File: src/rtl/if_fetch_unit_pkg.sv
// Shared fetch-stage definitions: datapath width, NOP encoding, PC step and
// the IF/ID boundary bundle.
package if_fetch_unit_pkg;

    localparam int XLEN = 32;

    localparam logic [XLEN-1:0] NOP_INST_DEF = 32'h0000_0013;  // addi x0,x0,0
    localparam logic [XLEN-1:0] PC_INC       = 32'd4;

    typedef struct packed {
        logic [XLEN-1:0] pc;
        logic [XLEN-1:0] inst;
        logic            valid;
    } ifid_t;

    function automatic logic [XLEN-1:0] align_word(input logic [XLEN-1:0] addr);
        return {addr[XLEN-1:2], 2'b00};
    endfunction

endpackage

File: src/rtl/if_skid_buf.sv
// One-entry holding register that catches the in-flight fetch response while
// decode is stalled. Clear has priority over load.
module if_skid_buf
    import if_fetch_unit_pkg::*;
#(
    parameter logic [XLEN-1:0] NOP_INST = NOP_INST_DEF
) (
    input  logic            clk,
    input  logic            rst,
    input  logic            i_load,
    input  logic            i_clear,
    input  logic [XLEN-1:0] i_pc,
    input  logic [XLEN-1:0] i_inst,
    output logic            o_valid,
    output logic [XLEN-1:0] o_pc,
    output logic [XLEN-1:0] o_inst
);

    logic            r_valid;
    logic [XLEN-1:0] r_pc;
    logic [XLEN-1:0] r_inst;

    // NOTE: state updates use non-blocking assignments so every flop samples
    // pre-edge values regardless of process ordering.
    always_ff @(posedge clk or negedge rst) begin
        if (!rst) begin
            r_valid <= 1'b0;
            r_pc    <= '0;
            r_inst  <= NOP_INST;
        end else if (i_clear) begin
            r_valid <= 1'b0;
        end else if (i_load) begin
            r_valid <= 1'b1;
            r_pc    <= i_pc;
            r_inst  <= i_inst;
        end
    end

    assign o_valid = r_valid;
    assign o_pc    = r_pc;
    assign o_inst  = r_inst;

endmodule

File: src/rtl/if_fetch_unit.sv
// Instruction-fetch stage: owns the PC, drives a 1-cycle-latency instruction
// memory, and registers {pc, inst, valid} into IF/ID with stall and redirect.
module if_fetch_unit
    import if_fetch_unit_pkg::*;
#(
    parameter logic [XLEN-1:0] RST_PC   = 32'h0000_0000,
    parameter logic [XLEN-1:0] NOP_INST = NOP_INST_DEF
) (
    input  logic            clk,
    input  logic            rst,
    input  logic            stall,
    input  logic            redirect,
    input  logic [XLEN-1:0] redirect_pc,
    output logic            imem_en,
    output logic [XLEN-1:0] imem_addr,
    input  logic [XLEN-1:0] imem_rdata,
    output logic [XLEN-1:0] id_pc,
    output logic [XLEN-1:0] id_inst,
    output logic            id_valid,
    output logic            misaligned
);

    logic [XLEN-1:0] r_fetch_pc;
    logic            r_pending;
    logic [XLEN-1:0] r_req_pc;
    ifid_t           r_id;
    logic            r_misaligned;

    logic            w_issue;
    logic            w_skid_load;
    logic            w_skid_clear;
    logic            w_skid_valid;
    logic [XLEN-1:0] w_skid_pc;
    logic [XLEN-1:0] w_skid_inst;
    ifid_t           w_id_next;

    // A new request is only safe while there is somewhere to put its response.
    assign w_issue      = !redirect && !(stall && (r_pending || w_skid_valid));
    assign w_skid_load  = !redirect && stall && r_pending;
    assign w_skid_clear = redirect || (!stall && w_skid_valid);

    assign imem_en   = w_issue;
    assign imem_addr = r_fetch_pc;

    if_skid_buf #(
        .NOP_INST (NOP_INST)
    ) u_skid (
        .clk     (clk),
        .rst     (rst),
        .i_load  (w_skid_load),
        .i_clear (w_skid_clear),
        .i_pc    (r_req_pc),
        .i_inst  (imem_rdata),
        .o_valid (w_skid_valid),
        .o_pc    (w_skid_pc),
        .o_inst  (w_skid_inst)
    );

    // NOTE: hold-by-default before any branch keeps this block free of latches.
    always_comb begin
        w_id_next = r_id;
        if (redirect) begin
            w_id_next.valid = 1'b0;
            w_id_next.inst  = NOP_INST;
        end else if (!stall) begin
            if (w_skid_valid) begin
                w_id_next = '{pc: w_skid_pc, inst: w_skid_inst, valid: 1'b1};
            end else if (r_pending) begin
                w_id_next = '{pc: r_req_pc, inst: imem_rdata, valid: 1'b1};
            end else begin
                w_id_next.valid = 1'b0;
                w_id_next.inst  = NOP_INST;
            end
        end
    end

    always_ff @(posedge clk or negedge rst) begin
        if (!rst) begin
            r_fetch_pc   <= RST_PC;
            r_pending    <= 1'b0;
            r_req_pc     <= '0;
            r_id         <= '{pc: '0, inst: NOP_INST, valid: 1'b0};
            r_misaligned <= 1'b0;
        end else begin
            if (redirect) begin
                r_fetch_pc <= align_word(redirect_pc);
                r_pending  <= 1'b0;
            end else if (w_issue) begin
                r_req_pc   <= r_fetch_pc;
                r_pending  <= 1'b1;
                r_fetch_pc <= r_fetch_pc + PC_INC;
            end else begin
                r_pending  <= 1'b0;
            end
            r_id         <= w_id_next;
            r_misaligned <= redirect && (|redirect_pc[1:0]);
        end
    end

    assign id_pc      = r_id.pc;
    assign id_inst    = r_id.inst;
    assign id_valid   = r_id.valid;
    assign misaligned = r_misaligned;

endmodule

File: config.mk
export PLATFORM = ihp-sg13g2
export DESIGN_NAME = if_fetch_unit
export DESIGN_NICKNAME = d
export VERILOG_FILES = /design/src/rtl/if_fetch_unit_pkg.sv /design/src/rtl/if_skid_buf.sv /design/src/rtl/if_fetch_unit.sv
export SDC_FILE = /design/constraint.sdc
export NUM_CORES = 1
export LEC_CHECK = 0
export ABC_CLOCK_PERIOD_IN_PS = 1200
export BUFFER_PORTS_ARGS = -buffer_cell sg13g2_buf_2
export CAP_MARGIN = 20
export CORE_MARGIN = 25
export CORE_UTILIZATION = 56
export CTS_CLUSTER_DIAMETER = 200
export CTS_CLUSTER_SIZE = 4
export DETAILED_ROUTE_END_ITERATION = 10
export PLACE_DENSITY = 0.82
export SYNTH_ARGS = -nofsm -noshare
export SYNTH_HDL_FRONTEND = slang
export SYNTH_SLANG_ARGS = --single-unit
File: constraint.sdc
create_clock -name clk -period 1.2 [get_ports clk]
set_input_delay 0.06 -clock clk [delete_from_list [all_inputs] [get_ports clk]]
set_output_delay 0.06 -clock clk [all_outputs]
set_load 0.05 [all_outputs]
File: ihp-sg13g2_excerpts/config.mk
# Excerpt of ihp-sg13g2/config.mk
# The design's config.mk overrides what is set with ?=.
export DONT_USE_CELLS += \
sg13g2_lgcp_1 \
sg13g2_sighold \
sg13g2_slgcp_1 \
sg13g2_dfrbp_2
export IO_PLACER_V ?= Metal2
export IO_PLACER_H ?= Metal3
export CORE_MARGIN ?= 17.5
export PLACE_DENSITY ?= 0.65
export MIN_ROUTING_LAYER    ?= Metal2
export MAX_ROUTING_LAYER    ?= Metal5
File: ihp-sg13g2_excerpts/tech.lef
# Excerpt of ihp-sg13g2/lef/sg13g2_tech.lef
LAYER Metal1
  TYPE ROUTING ;
  DIRECTION HORIZONTAL ;
  PITCH 0.42 ;
  WIDTH 0.16 ;
END Metal1
LAYER Metal2
  TYPE ROUTING ;
  DIRECTION VERTICAL ;
  PITCH 0.48 ;
  WIDTH 0.20 ;
END Metal2
LAYER Metal3
  TYPE ROUTING ;
  DIRECTION HORIZONTAL ;
  PITCH 0.42 ;
  WIDTH 0.20 ;
END Metal3
LAYER Metal4
  TYPE ROUTING ;
  DIRECTION VERTICAL ;
  PITCH 0.48 ;
  WIDTH 0.20 ;
END Metal4
LAYER Metal5
  TYPE ROUTING ;
  DIRECTION HORIZONTAL ;
  PITCH 0.42 ;
  WIDTH 0.20 ;
END Metal5
# Excerpt of ihp-sg13g2/lef/sg13g2_stdcell.lef
SITE CoreSite
  CLASS CORE ;
  SIZE 0.48 BY 3.78 ;
END CoreSite
File: ihp-sg13g2_excerpts/setRC.tcl
# Excerpt of ihp-sg13g2/setRC.tcl
# Resistance in kohm and capacitance in pF, per um of wire. Final timing uses extracted values instead.
set_layer_rc -layer Metal2 -resistance 2.53519E-03 -capacitance 1.69121E-04
set_layer_rc -layer Metal3 -resistance 1.54329E-03 -capacitance 1.82832E-04
set_layer_rc -layer Metal4 -resistance 6.31424E-04 -capacitance 1.66454E-04
set_layer_rc -layer Metal5 -resistance 6.84051E-04 -capacitance 8.57431E-05
set_wire_rc -signal -resistance 2.07259E-03 -capacitance 1.73072E-04
set_wire_rc -clock -resistance 2.48603E-03 -capacitance 1.44812E-04
File: ihp-sg13g2_excerpts/cells.lib
/* An excerpt, not the whole library; the values are those that the flow read. Cells: for some kinds
   of gate, the type with the most total area after synthesis of run 1. It also covers part of the
   worst setup path after layout of run 1. Some of that path's arcs have their delay table, with
   only the index points near the path's slews and loads. Of an arc's conditions, only those that
   set its delay on the path are kept. Other cells, attributes and tables are omitted. */
/* ihp-sg13g2/lib/sg13g2_stdcell_typ_1p20V_25C.lib */
library (sg13g2_stdcell_typ_1p20V_25C) {
  delay_model : table_lookup;
  capacitive_load_unit (1,pf);
  leakage_power_unit : "1pW";
  time_unit : "1ns";
  voltage_unit : "1V";
  nom_temperature : 25;
  nom_voltage : 1.2;
  operating_conditions (sg13g2_stdcell_typ_1p20V_25C) {
    process : 1;
    temperature : 25;
    voltage : 1.2;
  }
  lu_table_template (TIMING_DELAY_7x7ds1) {
    variable_1 : input_net_transition;
    variable_2 : total_output_net_capacitance;
  }
  cell (sg13g2_a21o_1) {
    area : 12.7008;
    pin (X) {
      direction : "output";
      function : "((A1*A2)+B1)";
      timing () {
        related_pin : "A2";
        timing_sense : positive_unate;
        timing_type : combinational;
        when : "!B1";
        cell_rise (TIMING_DELAY_7x7ds1) {
          index_1 ("0.174, 0.3294");
          index_2 ("0.001, 0.0234");
          values ( \
            "0.142171, 0.214277", \
            "0.17877, 0.252846" \
          );
        }
      }
    }
    pin (A1) {
      direction : "input";
      capacitance : 0.00271758;
    }
    pin (A2) {
      direction : "input";
      capacitance : 0.00280734;
    }
    pin (B1) {
      direction : "input";
      capacitance : 0.00263163;
    }
  }
  cell (sg13g2_buf_1) {
    area : 7.2576;
    pin (X) {
      direction : "output";
      function : "A";
      timing () {
        related_pin : "A";
        timing_sense : positive_unate;
        timing_type : combinational;
        cell_rise (TIMING_DELAY_7x7ds1) {
          index_1 ("0.0186, 0.0966, 0.174");
          index_2 ("0.0234, 0.039");
          values ( \
            "0.115315, 0.158891", \
            "0.149228, 0.192875", \
            "0.170779, 0.214343" \
          );
        }
      }
    }
    pin (A) {
      direction : "input";
      capacitance : 0.00226339;
    }
  }
  cell (sg13g2_dfrbpq_1) {
    area : 48.9888;
    cell_leakage_power : 510.516;
    pin (Q) {
      direction : "output";
      function : "IQ";
    }
    pin (CLK) {
      direction : "input";
      capacitance : 0.00276968;
    }
    pin (D) {
      direction : "input";
      capacitance : 0.00141962;
    }
    pin (RESET_B) {
      direction : "input";
      capacitance : 0.00508666;
    }
    ff (IQ,IQN) {
      clear : "RESET_B'";
      clocked_on : "CLK";
      next_state : "D";
    }
  }
  cell (sg13g2_dfrbpq_2) {
    area : 50.8032;
    pin (Q) {
      direction : "output";
      function : "IQ";
      timing () {
        related_pin : "CLK";
        timing_sense : non_unate;
        timing_type : rising_edge;
        cell_rise (TIMING_DELAY_7x7ds1) {
          index_1 ("0.0186, 0.0966, 0.174");
          index_2 ("0.001, 0.0468, 0.078");
          values ( \
            "0.167479, 0.239245, 0.282804", \
            "0.205028, 0.276785, 0.320311", \
            "0.230715, 0.302456, 0.345941" \
          );
        }
      }
    }
    pin (CLK) {
      direction : "input";
      capacitance : 0.00277906;
    }
    pin (D) {
      direction : "input";
      capacitance : 0.00142328;
    }
    pin (RESET_B) {
      direction : "input";
      capacitance : 0.00513072;
    }
    ff (IQ,IQN) {
      clear : "RESET_B'";
      clocked_on : "CLK";
      next_state : "D";
    }
  }
  cell (sg13g2_mux2_1) {
    area : 18.144;
    cell_leakage_power : 246.339;
    pin (X) {
      direction : "output";
      function : "(!S*A0)+(S*A1)";
    }
    pin (A0) {
      direction : "input";
      capacitance : 0.00278055;
    }
    pin (A1) {
      direction : "input";
      capacitance : 0.00288461;
    }
    pin (S) {
      direction : "input";
      capacitance : 0.00505031;
    }
  }
  cell (sg13g2_nand3_1) {
    area : 9.072;
    pin (Y) {
      direction : "output";
      function : "!(A*B*C)";
      timing () {
        related_pin : "A";
        timing_sense : negative_unate;
        timing_type : combinational;
        cell_fall (TIMING_DELAY_7x7ds1) {
          index_1 ("0.0186, 0.0966, 0.174");
          index_2 ("0.001, 0.0234");
          values ( \
            "0.0439296, 0.180243", \
            "0.0694206, 0.217081", \
            "0.0856332, 0.252329" \
          );
        }
      }
    }
    pin (A) {
      direction : "input";
      capacitance : 0.00287977;
    }
    pin (B) {
      direction : "input";
      capacitance : 0.00300949;
    }
    pin (C) {
      direction : "input";
      capacitance : 0.00297917;
    }
  }
  cell (sg13g2_nor2b_1) {
    area : 9.072;
    cell_leakage_power : 130.258;
    pin (Y) {
      direction : "output";
      function : "!(A+!B_N)";
    }
    pin (A) {
      direction : "input";
      capacitance : 0.00292348;
    }
    pin (B_N) {
      direction : "input";
      capacitance : 0.00226593;
    }
  }
  cell (sg13g2_nor4_2) {
    area : 21.7728;
    pin (Y) {
      direction : "output";
      function : "!(A+B+C+D)";
      timing () {
        related_pin : "B";
        timing_sense : negative_unate;
        timing_type : combinational;
        cell_rise (TIMING_DELAY_7x7ds1) {
          index_1 ("0.174, 0.3294");
          index_2 ("0.001, 0.0468");
          values ( \
            "0.148284, 0.429142", \
            "0.171035, 0.469407" \
          );
        }
      }
    }
    pin (A) {
      direction : "input";
      capacitance : 0.00575888;
    }
    pin (B) {
      direction : "input";
      capacitance : 0.00571716;
    }
    pin (C) {
      direction : "input";
      capacitance : 0.00567206;
    }
    pin (D) {
      direction : "input";
      capacitance : 0.00553397;
    }
  }
  cell (sg13g2_o21ai_1) {
    area : 9.072;
    cell_leakage_power : 126.64;
    pin (Y) {
      direction : "output";
      function : "!((A1+A2)*B1)";
    }
    pin (A1) {
      direction : "input";
      capacitance : 0.00337155;
    }
    pin (A2) {
      direction : "input";
      capacitance : 0.0033406;
    }
    pin (B1) {
      direction : "input";
      capacitance : 0.00320963;
    }
  }
}
# == Cells and area after synthesis of run 1, for the excerpt's cell types ==
# synth_cells_by_type
cell_type,n,area_um2
dfrbpq_1,188,9209.9
mux2_1,77,1397.1
nor2b_1,72,653.2
o21ai_1,71,644.1
nand3_1,29,263.1
buf_1,35,254.0
a21o_1,6,76.2
nor4_2,1,21.8
types not in the excerpt (28),337,3563.1
all cells,816,16082.5

# == Slew, load and delay along the final worst setup path of run 1 ==
# Extracted parasitics: loads include the wires, and delays are computed at the effective capacitance, not at the whole load.
# layout_path_start
kind,register to register
launch_clock_arrival_ns,0.3691
# layout_path_arcs
cell_type,arc,edge_in_out,wire_delay_in_ns,in_slew_ns,load_cap_pF,arc_delay_ns,t_out_ns
dfrbpq_2,CLK->Q,rise->rise,0.0000,0.0287,0.0064,0.1808,0.5498
buf_1,A->X,rise->rise,0.0000,0.0286,0.0265,0.1282,0.6780
nand4_1,B->Y,rise->fall,0.0000,0.1139,0.0159,0.2257,0.9038
nor4_2,B->Y,fall->rise,0.0002,0.2065,0.0211,0.2780,1.1820
a21o_1,A2->X,rise->rise,0.0005,0.2460,0.0047,0.1712,1.3536
nand3_1,A->Y,rise->fall,0.0000,0.0380,0.0029,0.0620,1.4157
# layout_path_end
arrival_ns,1.4157
t_required_ns,1.4495
setup_slack_ns,0.0339

==> results of run 1 <==
worst max-delay path: cells and delay by family (launching register included):
kind / cells / cell delay (ns)
AND/OR/NAND/NOR: 3 / 0.57
flip-flops: 1 / 0.18
AO/OA/AOI/OAI: 1 / 0.17
buffers and inverters: 1 / 0.13
power groups by stage:
stage	Sequential (mW)	Combinational, mW	Clock [mW]
2_1_floorplan	11.2	1.21	0
3_3_place_gp	10.5	2.75	0
3_5_place_dp	10.6	2.80	0
4_1_cts	10.5	2.98	5.98
5_1_grt	10.6	3.23	6.27
6_report	10.5	3.01	5.98
cell type report:
| class | count | area (µm²) |
|---|---|---|
| clock buffer | 53 | 1530 |
| clock inverter | 4 | 21.8 |
| fill | 1097 | 7270 |
| inverter | 18 | 103 |
| multi-input combinational | 530 | 5870 |
| sequential | 188 | 9240 |
| tie | 4 | 29.0 |
| timing repair buffer | 401 | 4040 |
timing repair:
action,in CTS,in global routing
pin swaps,0,5
endpoints found under the hold margin,97,0
setup endpoints to repair,4,32
setup buffers,1,9
hold buffers,66,0
gates resized for setup,9,10
cell usage after synthesis (2+ instances only):
cell / number
nand2b_1: 2
nand2_1: 67
o21ai_1: 71
a22oi_1: 9
mux2_1: 77
inv_1: 17
nor2b_1: 72
buf_4: 15
a21o_1: 6
nand3_1: 29
nor2_1: 11
and4_1: 7
buf_2: 17
xor2_1: 8
buf_1: 35
nand2_2: 2
buf_8: 11
dfrbpq_1: 188
nor4_1: 2
and4_2: 2
a21oi_1: 37
nand4_1: 25
and2_1: 9
nor3_1: 41
a221oi_1: 32
or4_1: 8
and3_1: 7
through the flow:
step / hold WS, ns / util
final: 0.0291 / 0.741
after global routing: 0.0207 / 0.741
after CTS: 0.00853 / 0.736
after detailed placement: 0.218 / 0.640
after global placement: 0.221 / 0.639
after floorplan: 0.141 / -
routing by layer:
layer   wire (µm)  up-vias  part of all wire
Metal5         23        -           0.00062
Metal4       1470        7             0.040
Metal3      16700      268              0.45
Metal2      19000     3678              0.51
Metal1          -     3810                 -
sequential cells by signal, summed over array words and instances (netlist names):
signal / count
u_skid.o_inst: 32
r_pending: 1
imem_addr: 30
u_skid.o_valid: 1
id_inst: 32
id_valid: 1
id_pc: 30
misaligned: 1
r_req_pc: 30
u_skid.o_pc: 30
path summary, 6_finish.rpt:
kind | from | endpoint | cells after the start | slack [ns]
max in group asynchronous | rst | imem_addr[20] | 6 | 0.22
min in group asynchronous | rst | u_skid.o_inst[25] | 2 | 0.35
setup reg to reg | imem_addr[4] | imem_addr[16] | 5 | 0.03
setup / recovery | imem_addr[4] | imem_addr[16] | 5 | 0.03
hold / removal | redirect | imem_addr[16] | 4 | 0.03
hold reg to reg | id_pc[17] | id_pc[17] | 2 | 0.28
cells by family (layout without fill, tap and decap cells):
kind of cell,Yosys count,count (layout),share of synthesized area
other,1,4,0.000451
AO/OA/AOI/OAI,155,155,0.101
XOR/XNOR,9,9,0.00812
buffers and inverters,97,476,0.0641
flip-flops,188,188,0.573
multiplexers,78,78,0.0881
AND/OR/NAND/NOR,288,288,0.166
==> metrics, run 1 <==
period utilization 0.972; clk_skew 0.0110 ns; TritonCTS clock tree done; io pins 167; total number of vias 7763; power per cell area 937 nW/µm²; setup violators final 0; largest area contributor in the netlist dfrbpq_1; Worst-Skew Late Latency 0.38 ns; CP Cell Sequence buf_1, nand4_1, nor4_2, a21o_1, nand3_1; initial antenna violation count 0; Post-DP Area 18000 µm²; switching power 4.26 mW; Crit path largest cell delay 0.28 ns; Detailed Route Iter0 Violations 529; outcome finished with violations; most common cell after layout, fill and taps aside buf_2; post-route cell area 20800 µm²; die span in x 219 µm; Tot GR Track Use 0.101; CP max stage cell nor4_2; largest net degree at the start of global routing 17; CTS Root Cell buf_8; GRT busiest layer Metal2; Num Clock Sinks 188; Critical Setup Path Class reg -> reg; area share of the largest cell type after synthesis 0.573; DR vias/cell 6.48; Max Freq 858 MHz; Nets 1260; GRT Metal3 Usage 0.162; setup TNS 0 ns; Comb pwr share 0.154; Cells after DPL 1065; VDD IR-drop max 0.0157 V; Rel. slew slack 0.896; Worst Max-Slew Pin Slew 0.260 ns; core area 28100 µm²; vias in the first global route 7768; Placer Congestion 0.560; failing checks max-fanout violations; fin cells 1198; # DRC 0; Global Route Metal2 Usage 0.248; Yosys cell types 36; ANT cells 0; drt total wl 37200 µm; power share of the clock group 0.306; top area cells in the synthesized netlist dfrbpq_1 (57%), mux2_1 (8.7%), nor2b_1 (4.1%), o21ai_1 (4.0%), nand2_1 (3.0%); Die ar. 48200 µm²; crit path time final 1.17 ns; Hold Crit Class in -> reg; max-fanout violation count 1; Metal4 global-route usage 0.00146; htree depth 5; initial core utilization 0.572; pre-CTS WS -0.0249 ns; Worst-path clk slew 0.03 ns; Power Total 19.5 mW; part of the power in registers 0.539; Req. time, crit path 1.45 ns; Synth Register Bits 188; Max Root-Sink Buffers 3; DR pass1 iterations 5; first-pass GRT wire length 56000 µm; sequential fraction of the synthesis area 0.573; ys flop type dfrbpq_1; Critical Path Sink Type flip-flop; YS warnings 1; Die Height 219 µm; # Max-Cap Violations 0; final hold vios 0; RSZ-0062 raised after global routing yes; Syn Area/Cell 19.7 µm²; internal power consumption 15.3 mW; Final Max Tran Viols 0; Antenna Violating Nets Remaining 0; GRT overflow 0; Leak 647 nW; Switching Share 0.218; row cnt 44; Tapcells 0; post-DP HPWL 26400 µm; largest fanout on the critical path 5; Num CTS Buffers 49; Area Growth Syn to Fin 29.5%; Port Buffers 162; CP Launch Type flip-flop; drt wl/cell 31.0 µm; layout cell share with drive strength beyond 1 0.232; Worst Path Arrival 1.42 ns; area of the mapped netlist 16100 µm²; Syn Inst Count 816; final worst slack 0.0339 ns; most frequent cells in the layout buf_2 (188), dfrbpq_1 (172), buf_1 (139)
Power figures use the tool's default switching activity.
==> inputs of run 2 (changes only) <==
ABC_CLOCK_PERIOD_IN_PS = 1100   (was 1200)
clock period = 1.1 ns   (was 1.2 ns; I/O delays follow)
==> run 2 against run 1 <==
Compared with the run above: the flow finishes with violations (max-fanout violations, negative setup slack); core utilization up 3.1 points; global-route usage up 0.55 points; final cell count up 2.7%; clock power up 9.2%; critical path type is now reg -> out; largest cell class unchanged; highest routed layer unchanged.
==> metrics, run 2 (synthesis results as in run 1) <==
Antenna Violating Nets Remaining 0; Critical Setup Path Class reg -> out; Num Clock Sinks 188; Final Max Tran Viols 0; Tapcells 0; Area Growth Syn to Fin 35.0%; crit path time final 1.18 ns; Worst-Skew Late Latency 0.38 ns; Leak 624 nW; Placer Congestion 0.555; Max Freq 847 MHz; Critical Path Sink Type output pin; core area 28100 µm²; CP Launch Type flip-flop; VDD IR-drop max 0.0130 V; Die Height 219 µm; DR vias/cell 6.62; total number of vias 8143; Crit path largest cell delay 0.20 ns; final worst slack -0.0804 ns; Detailed Route Iter0 Violations 547; vias in the first global route 7987; final hold vios 0; Nets 1292; period utilization 1.07; CP Capture Point imem_en; layout cell share with drive strength beyond 1 0.272; CP Cell Sequence o21ai_1, buf_8, nand2_2, inv_4, buf_16; ANT cells 0; io pins 167; clk_skew 0.00907 ns; Power Total 21.6 mW; Crit Reg-Reg Startpoint r_pending; RSZ-0062 raised after global routing yes; Tot GR Track Use 0.106; post-route cell area 21700 µm²; setup violators final 44; Hold Crit Class in -> reg; pre-CTS WS -0.0215 ns; initial core utilization 0.572; Layout Utilization 0.773; most frequent cells in the layout buf_2 (195), dfrbpq_1 (165), buf_1 (133); Worst Path Arrival 1.13 ns; TritonCTS clock tree done; initial antenna violation count 0; Port Buffers 162; drt wl/cell 33.1 µm; most common cell after layout, fill and taps aside buf_2; first-pass GRT wire length 58700 µm; FF-to-FF setup slack -0.08 ns; Worst-path clk slew 0.03 ns; fin cells 1230; Rel. slew slack 0.894; # Max-Cap Violations 0; Reg-to-Reg End imem_addr[8]; DR pass1 iterations 4; failing checks max-fanout violations, negative setup slack; row cnt 44; Die ar. 48200 µm²; crit path from r_pending; Post-DP Area 18300 µm²; largest fanout on the critical path 3; drt total wl 40800 µm; Cells after DPL 1088; Num CTS Buffers 49; post-DP HPWL 27000 µm; # DRC 0; Max Root-Sink Buffers 3; CP max stage cell dfrbpq_2; outcome finished with violations; CTS Root Cell buf_8; Worst Max-Slew Pin Slew 0.266 ns; power per cell area 994 nW/µm²; worst r2r path cells 8; Req. time, crit path 1.04 ns; die span in x 219 µm; GRT overflow 0; htree depth 5; max-fanout violation count 1; largest net degree at the start of global routing 17
## run 2: critical path, delay by kind of cell (launching register included)
| kind | cells | cell delay, ns |
|---|---|---|
| buffers and inverters | 3 | 0.28 |
| flip-flops | 1 | 0.20 |
| AND/OR/NAND/NOR | 1 | 0.09 |
| AO/OA/AOI/OAI | 1 | 0.17 |
## run 2: worst min path at each step
stage	end	depth (start not counted)	slack, ns	startpoint
after floorplan	u_skid.o_inst[0]	1	0.14	imem_rdata[0]
after global placement	u_skid.o_inst[0]	2	0.22	imem_rdata[0]
after detailed placement	u_skid.o_inst[4]	2	0.21	imem_rdata[4]
after CTS	imem_addr[10]	3	0.005	redirect
after global routing	imem_addr[10]	3	0.01	redirect
final	imem_addr[10]	3	0.01	redirect
## run 2: where the power goes
| part | total, mW | internal [mW] | switching (mW) |
|---|---|---|---|
| Sequential | 11.5 | 11.0 | 0.554 |
| Clock | 6.53 | 4.37 | 2.16 |
| Combinational | 3.54 | 1.48 | 2.06 |
| Total | 21.6 | 16.8 | 4.78 |
## run 2: final cells by class
type,instances,area (µm²)
sequential,188,9250
fill,999,6390
multi-input combinational,530,5910
timing repair buffer,433,4860
clock buffer,53,1530
inverter,18,105
tie,4,29.0
clock inverter,4,21.8
## run 2: routing by layer
metal / global-route usage / wire, µm / vias up
Metal1: - / - / 3888
Metal2: 0.271 / 21300 / 3925
Metal3: 0.163 / 17600 / 328
Metal4: 0.00310 / 1850 / 2
Metal5: 0 / 14 / -
## run 2: timing repair
item	in CTS	in global routing
setup endpoints to repair	17	88
pin swaps	7	30
hold buffers	66	0
resized for setup	24	56
setup buffers	6	15
hold endpoints to repair	97	0
## run 2: stage by stage
| stage | TNS (ns) | hold WS (ns) |
|---|---|---|
| 6_report | -1.14 | 0.0146 |
| 5_1_grt | -3.90 | 0.0129 |
| 4_1_cts | -0.160 | 0.00482 |
| 3_5_place_dp | -0.0433 | 0.213 |
| 3_3_place_gp | 0 | 0.219 |
| 2_1_floorplan | -0.425 | 0.136 |
==> inputs of run 3 (changes only) <==
ABC_CLOCK_PERIOD_IN_PS = default   (was 1100)
CORE_ASPECT_RATIO = 0.8   (was default)
==> run 3 against run 2 <==
Compared with the run above: the run still ends with max-fanout violations, negative setup slack unresolved; register-to-register slack hardly changed; worst hold slack better by 0.075 ns; via count shrank 1.3%; core utilization grew 0.47 points; clock skew shrank 0.00055 ns; global-route usage about the same; critical path depth increased by 2; sequential cell count unchanged; design area decreased by 0.44%; first-iteration DRC count increased by 12%; worst setup slack worse by 0.0053 ns; critical path type is now reg -> reg; largest cell class unchanged.
==> metrics, run 3 (synthesis results as in run 1) <==
Antenna Violating Nets Remaining 0; Num CTS Buffers 49; Detailed Route Iter0 Violations 611; Die Height 202 µm; vias in the first global route 8192; post-route cell area 21600 µm²; Tot GR Track Use 0.106; most common cell after layout, fill and taps aside buf_2; period utilization 1.08; failing checks max-fanout violations, negative setup slack; DR vias/cell 6.48; CP Launch Type flip-flop; Port Buffers 162; first-pass GRT wire length 59000 µm; drt wl/cell 32.3 µm; Num Clock Sinks 188; power per cell area 996 nW/µm²; # DRC 0; CTS Root Cell buf_8; crit path from imem_addr[4]; TritonCTS clock tree done; largest net degree at the start of global routing 17; setup TNS -0.258 ns; clk_skew 0.00852 ns; Metal2 wire length 19800 µm; final worst slack -0.0857 ns; RSZ-0062 raised after global routing yes; crit path time final 1.19 ns; Worst-Skew Late Latency 0.38 ns; # Max-Cap Violations 0; drt total wl 40000 µm; outcome finished with violations; Max Root-Sink Buffers 3; layout cell share with drive strength beyond 1 0.272; Metal4 routed WL 2530 µm; VDD IR-drop max 0.0118 V; GRT overflow 0; Req. time, crit path 1.36 ns; Die ar. 48300 µm²; Leak 602 nW; core area 27800 µm²; pre-CTS WS -0.0993 ns; DR pass1 iterations 5; initial core utilization 0.578; post-DP HPWL 28800 µm; Crit Reg-Reg Startpoint imem_addr[4]; Cells after DPL 1103; io pins 167; largest fanout on the critical path 5; final hold vios 0; die span in x 239 µm; Final Max Tran Viols 0; Critical Path Sink Type flip-flop; total number of vias 8040; Metal3 wire length 17600 µm; ANT cells 0; Post-DP Area 18500 µm²; row cnt 39; htree depth 5; Critical Setup Path Class reg -> reg; fin cells 1241; initial antenna violation count 0; Tapcells 0; Placer Congestion 0.566; Filler Cell Count 1014; Hold Crit Class in -> reg; Worst Path Arrival 1.44 ns; max-fanout violation count 1; Area Growth Syn to Fin 34.4%; setup violators final 5; hold_sp redirect; Max Freq 843 MHz; Worst Max-Slew Pin Slew 0.256 ns; most frequent cells in the layout buf_2 (201), dfrbpq_1 (164), buf_1 (140); Nets 1305; Worst-path clk slew 0.03 ns; Rel. slew slack 0.898
run 3: changes by cell type in the layout (fill, tap and decap cells not counted), sizes merged:
cell,change
dlygate4sd3,-1
buf,+12
run 3: worst paths after layout:
path                                      end  slack, ns  cells after the start
worst max register to register  imem_addr[15]      -0.09                      7
worst max-delay path            imem_addr[15]      -0.09                      7
worst min-delay path             imem_addr[2]       0.09                      3
max in group asynchronous       imem_addr[27]       0.16                      5
worst min register to register       id_pc[4]       0.28                      2
min in group asynchronous        r_req_pc[28]       0.34                      2
run 3: where the power goes:
part / internal [mW] / switching [mW] / total (mW)
sequential: 11.0 / 0.560 / 11.5
combinational: 1.44 / 2.04 / 3.48
clock: 4.35 / 2.18 / 6.52
total: 16.8 / 4.77 / 21.5
run 3: critical path, cell delays in order, from the launching register on:
cell and delay (ns):
dfrbpq_2 0.20, buf_2 0.11, nand4_1 0.13, buf_2 0.13, nor4_1 0.18, buf_2 0.14
o21ai_1 0.07, a21o_1 0.12
run 3: what timing repair did:
item / in CTS / in global routing
gates resized for setup: 10 / 60
endpoints found under the setup margin: 9 / 99
endpoints found under the hold margin: 96 / 0
hold buffers: 65 / 0
pin swaps: 8 / 29
setup buffers: 7 / 14
run 3: per-stage QoR:
step	util	hold WS [ns]	total power [mW]
2_1_floorplan	-	0.136	13.5
5_1_grt	0.777	0.0809	22.2
3_5_place_dp	0.665	0.210	14.7
3_3_place_gp	0.664	0.207	14.6
4_1_cts	0.761	0.0473	21.4
6_report	0.777	0.0893	21.5
run 3: layer usage:
metal	up-vias	share of wire	GRT usage
Metal3	343	0.44	0.168
Metal5	-	0.0026	0
Metal4	13	0.063	0.00923
Metal1	3910	-	-
Metal2	3774	0.50	0.262
run 3: area by class of cell:
type                    instances  area, µm²  share of cell area
clock inverters                 4       21.8             0.00101
multi-input cells             530       5910               0.274
tie cells                       4       29.0             0.00134
clock buffers                  51       1520              0.0703
repair buffers                446       4780               0.221
flip-flops and latches        188       9250               0.428
inverters                      18        103             0.00478
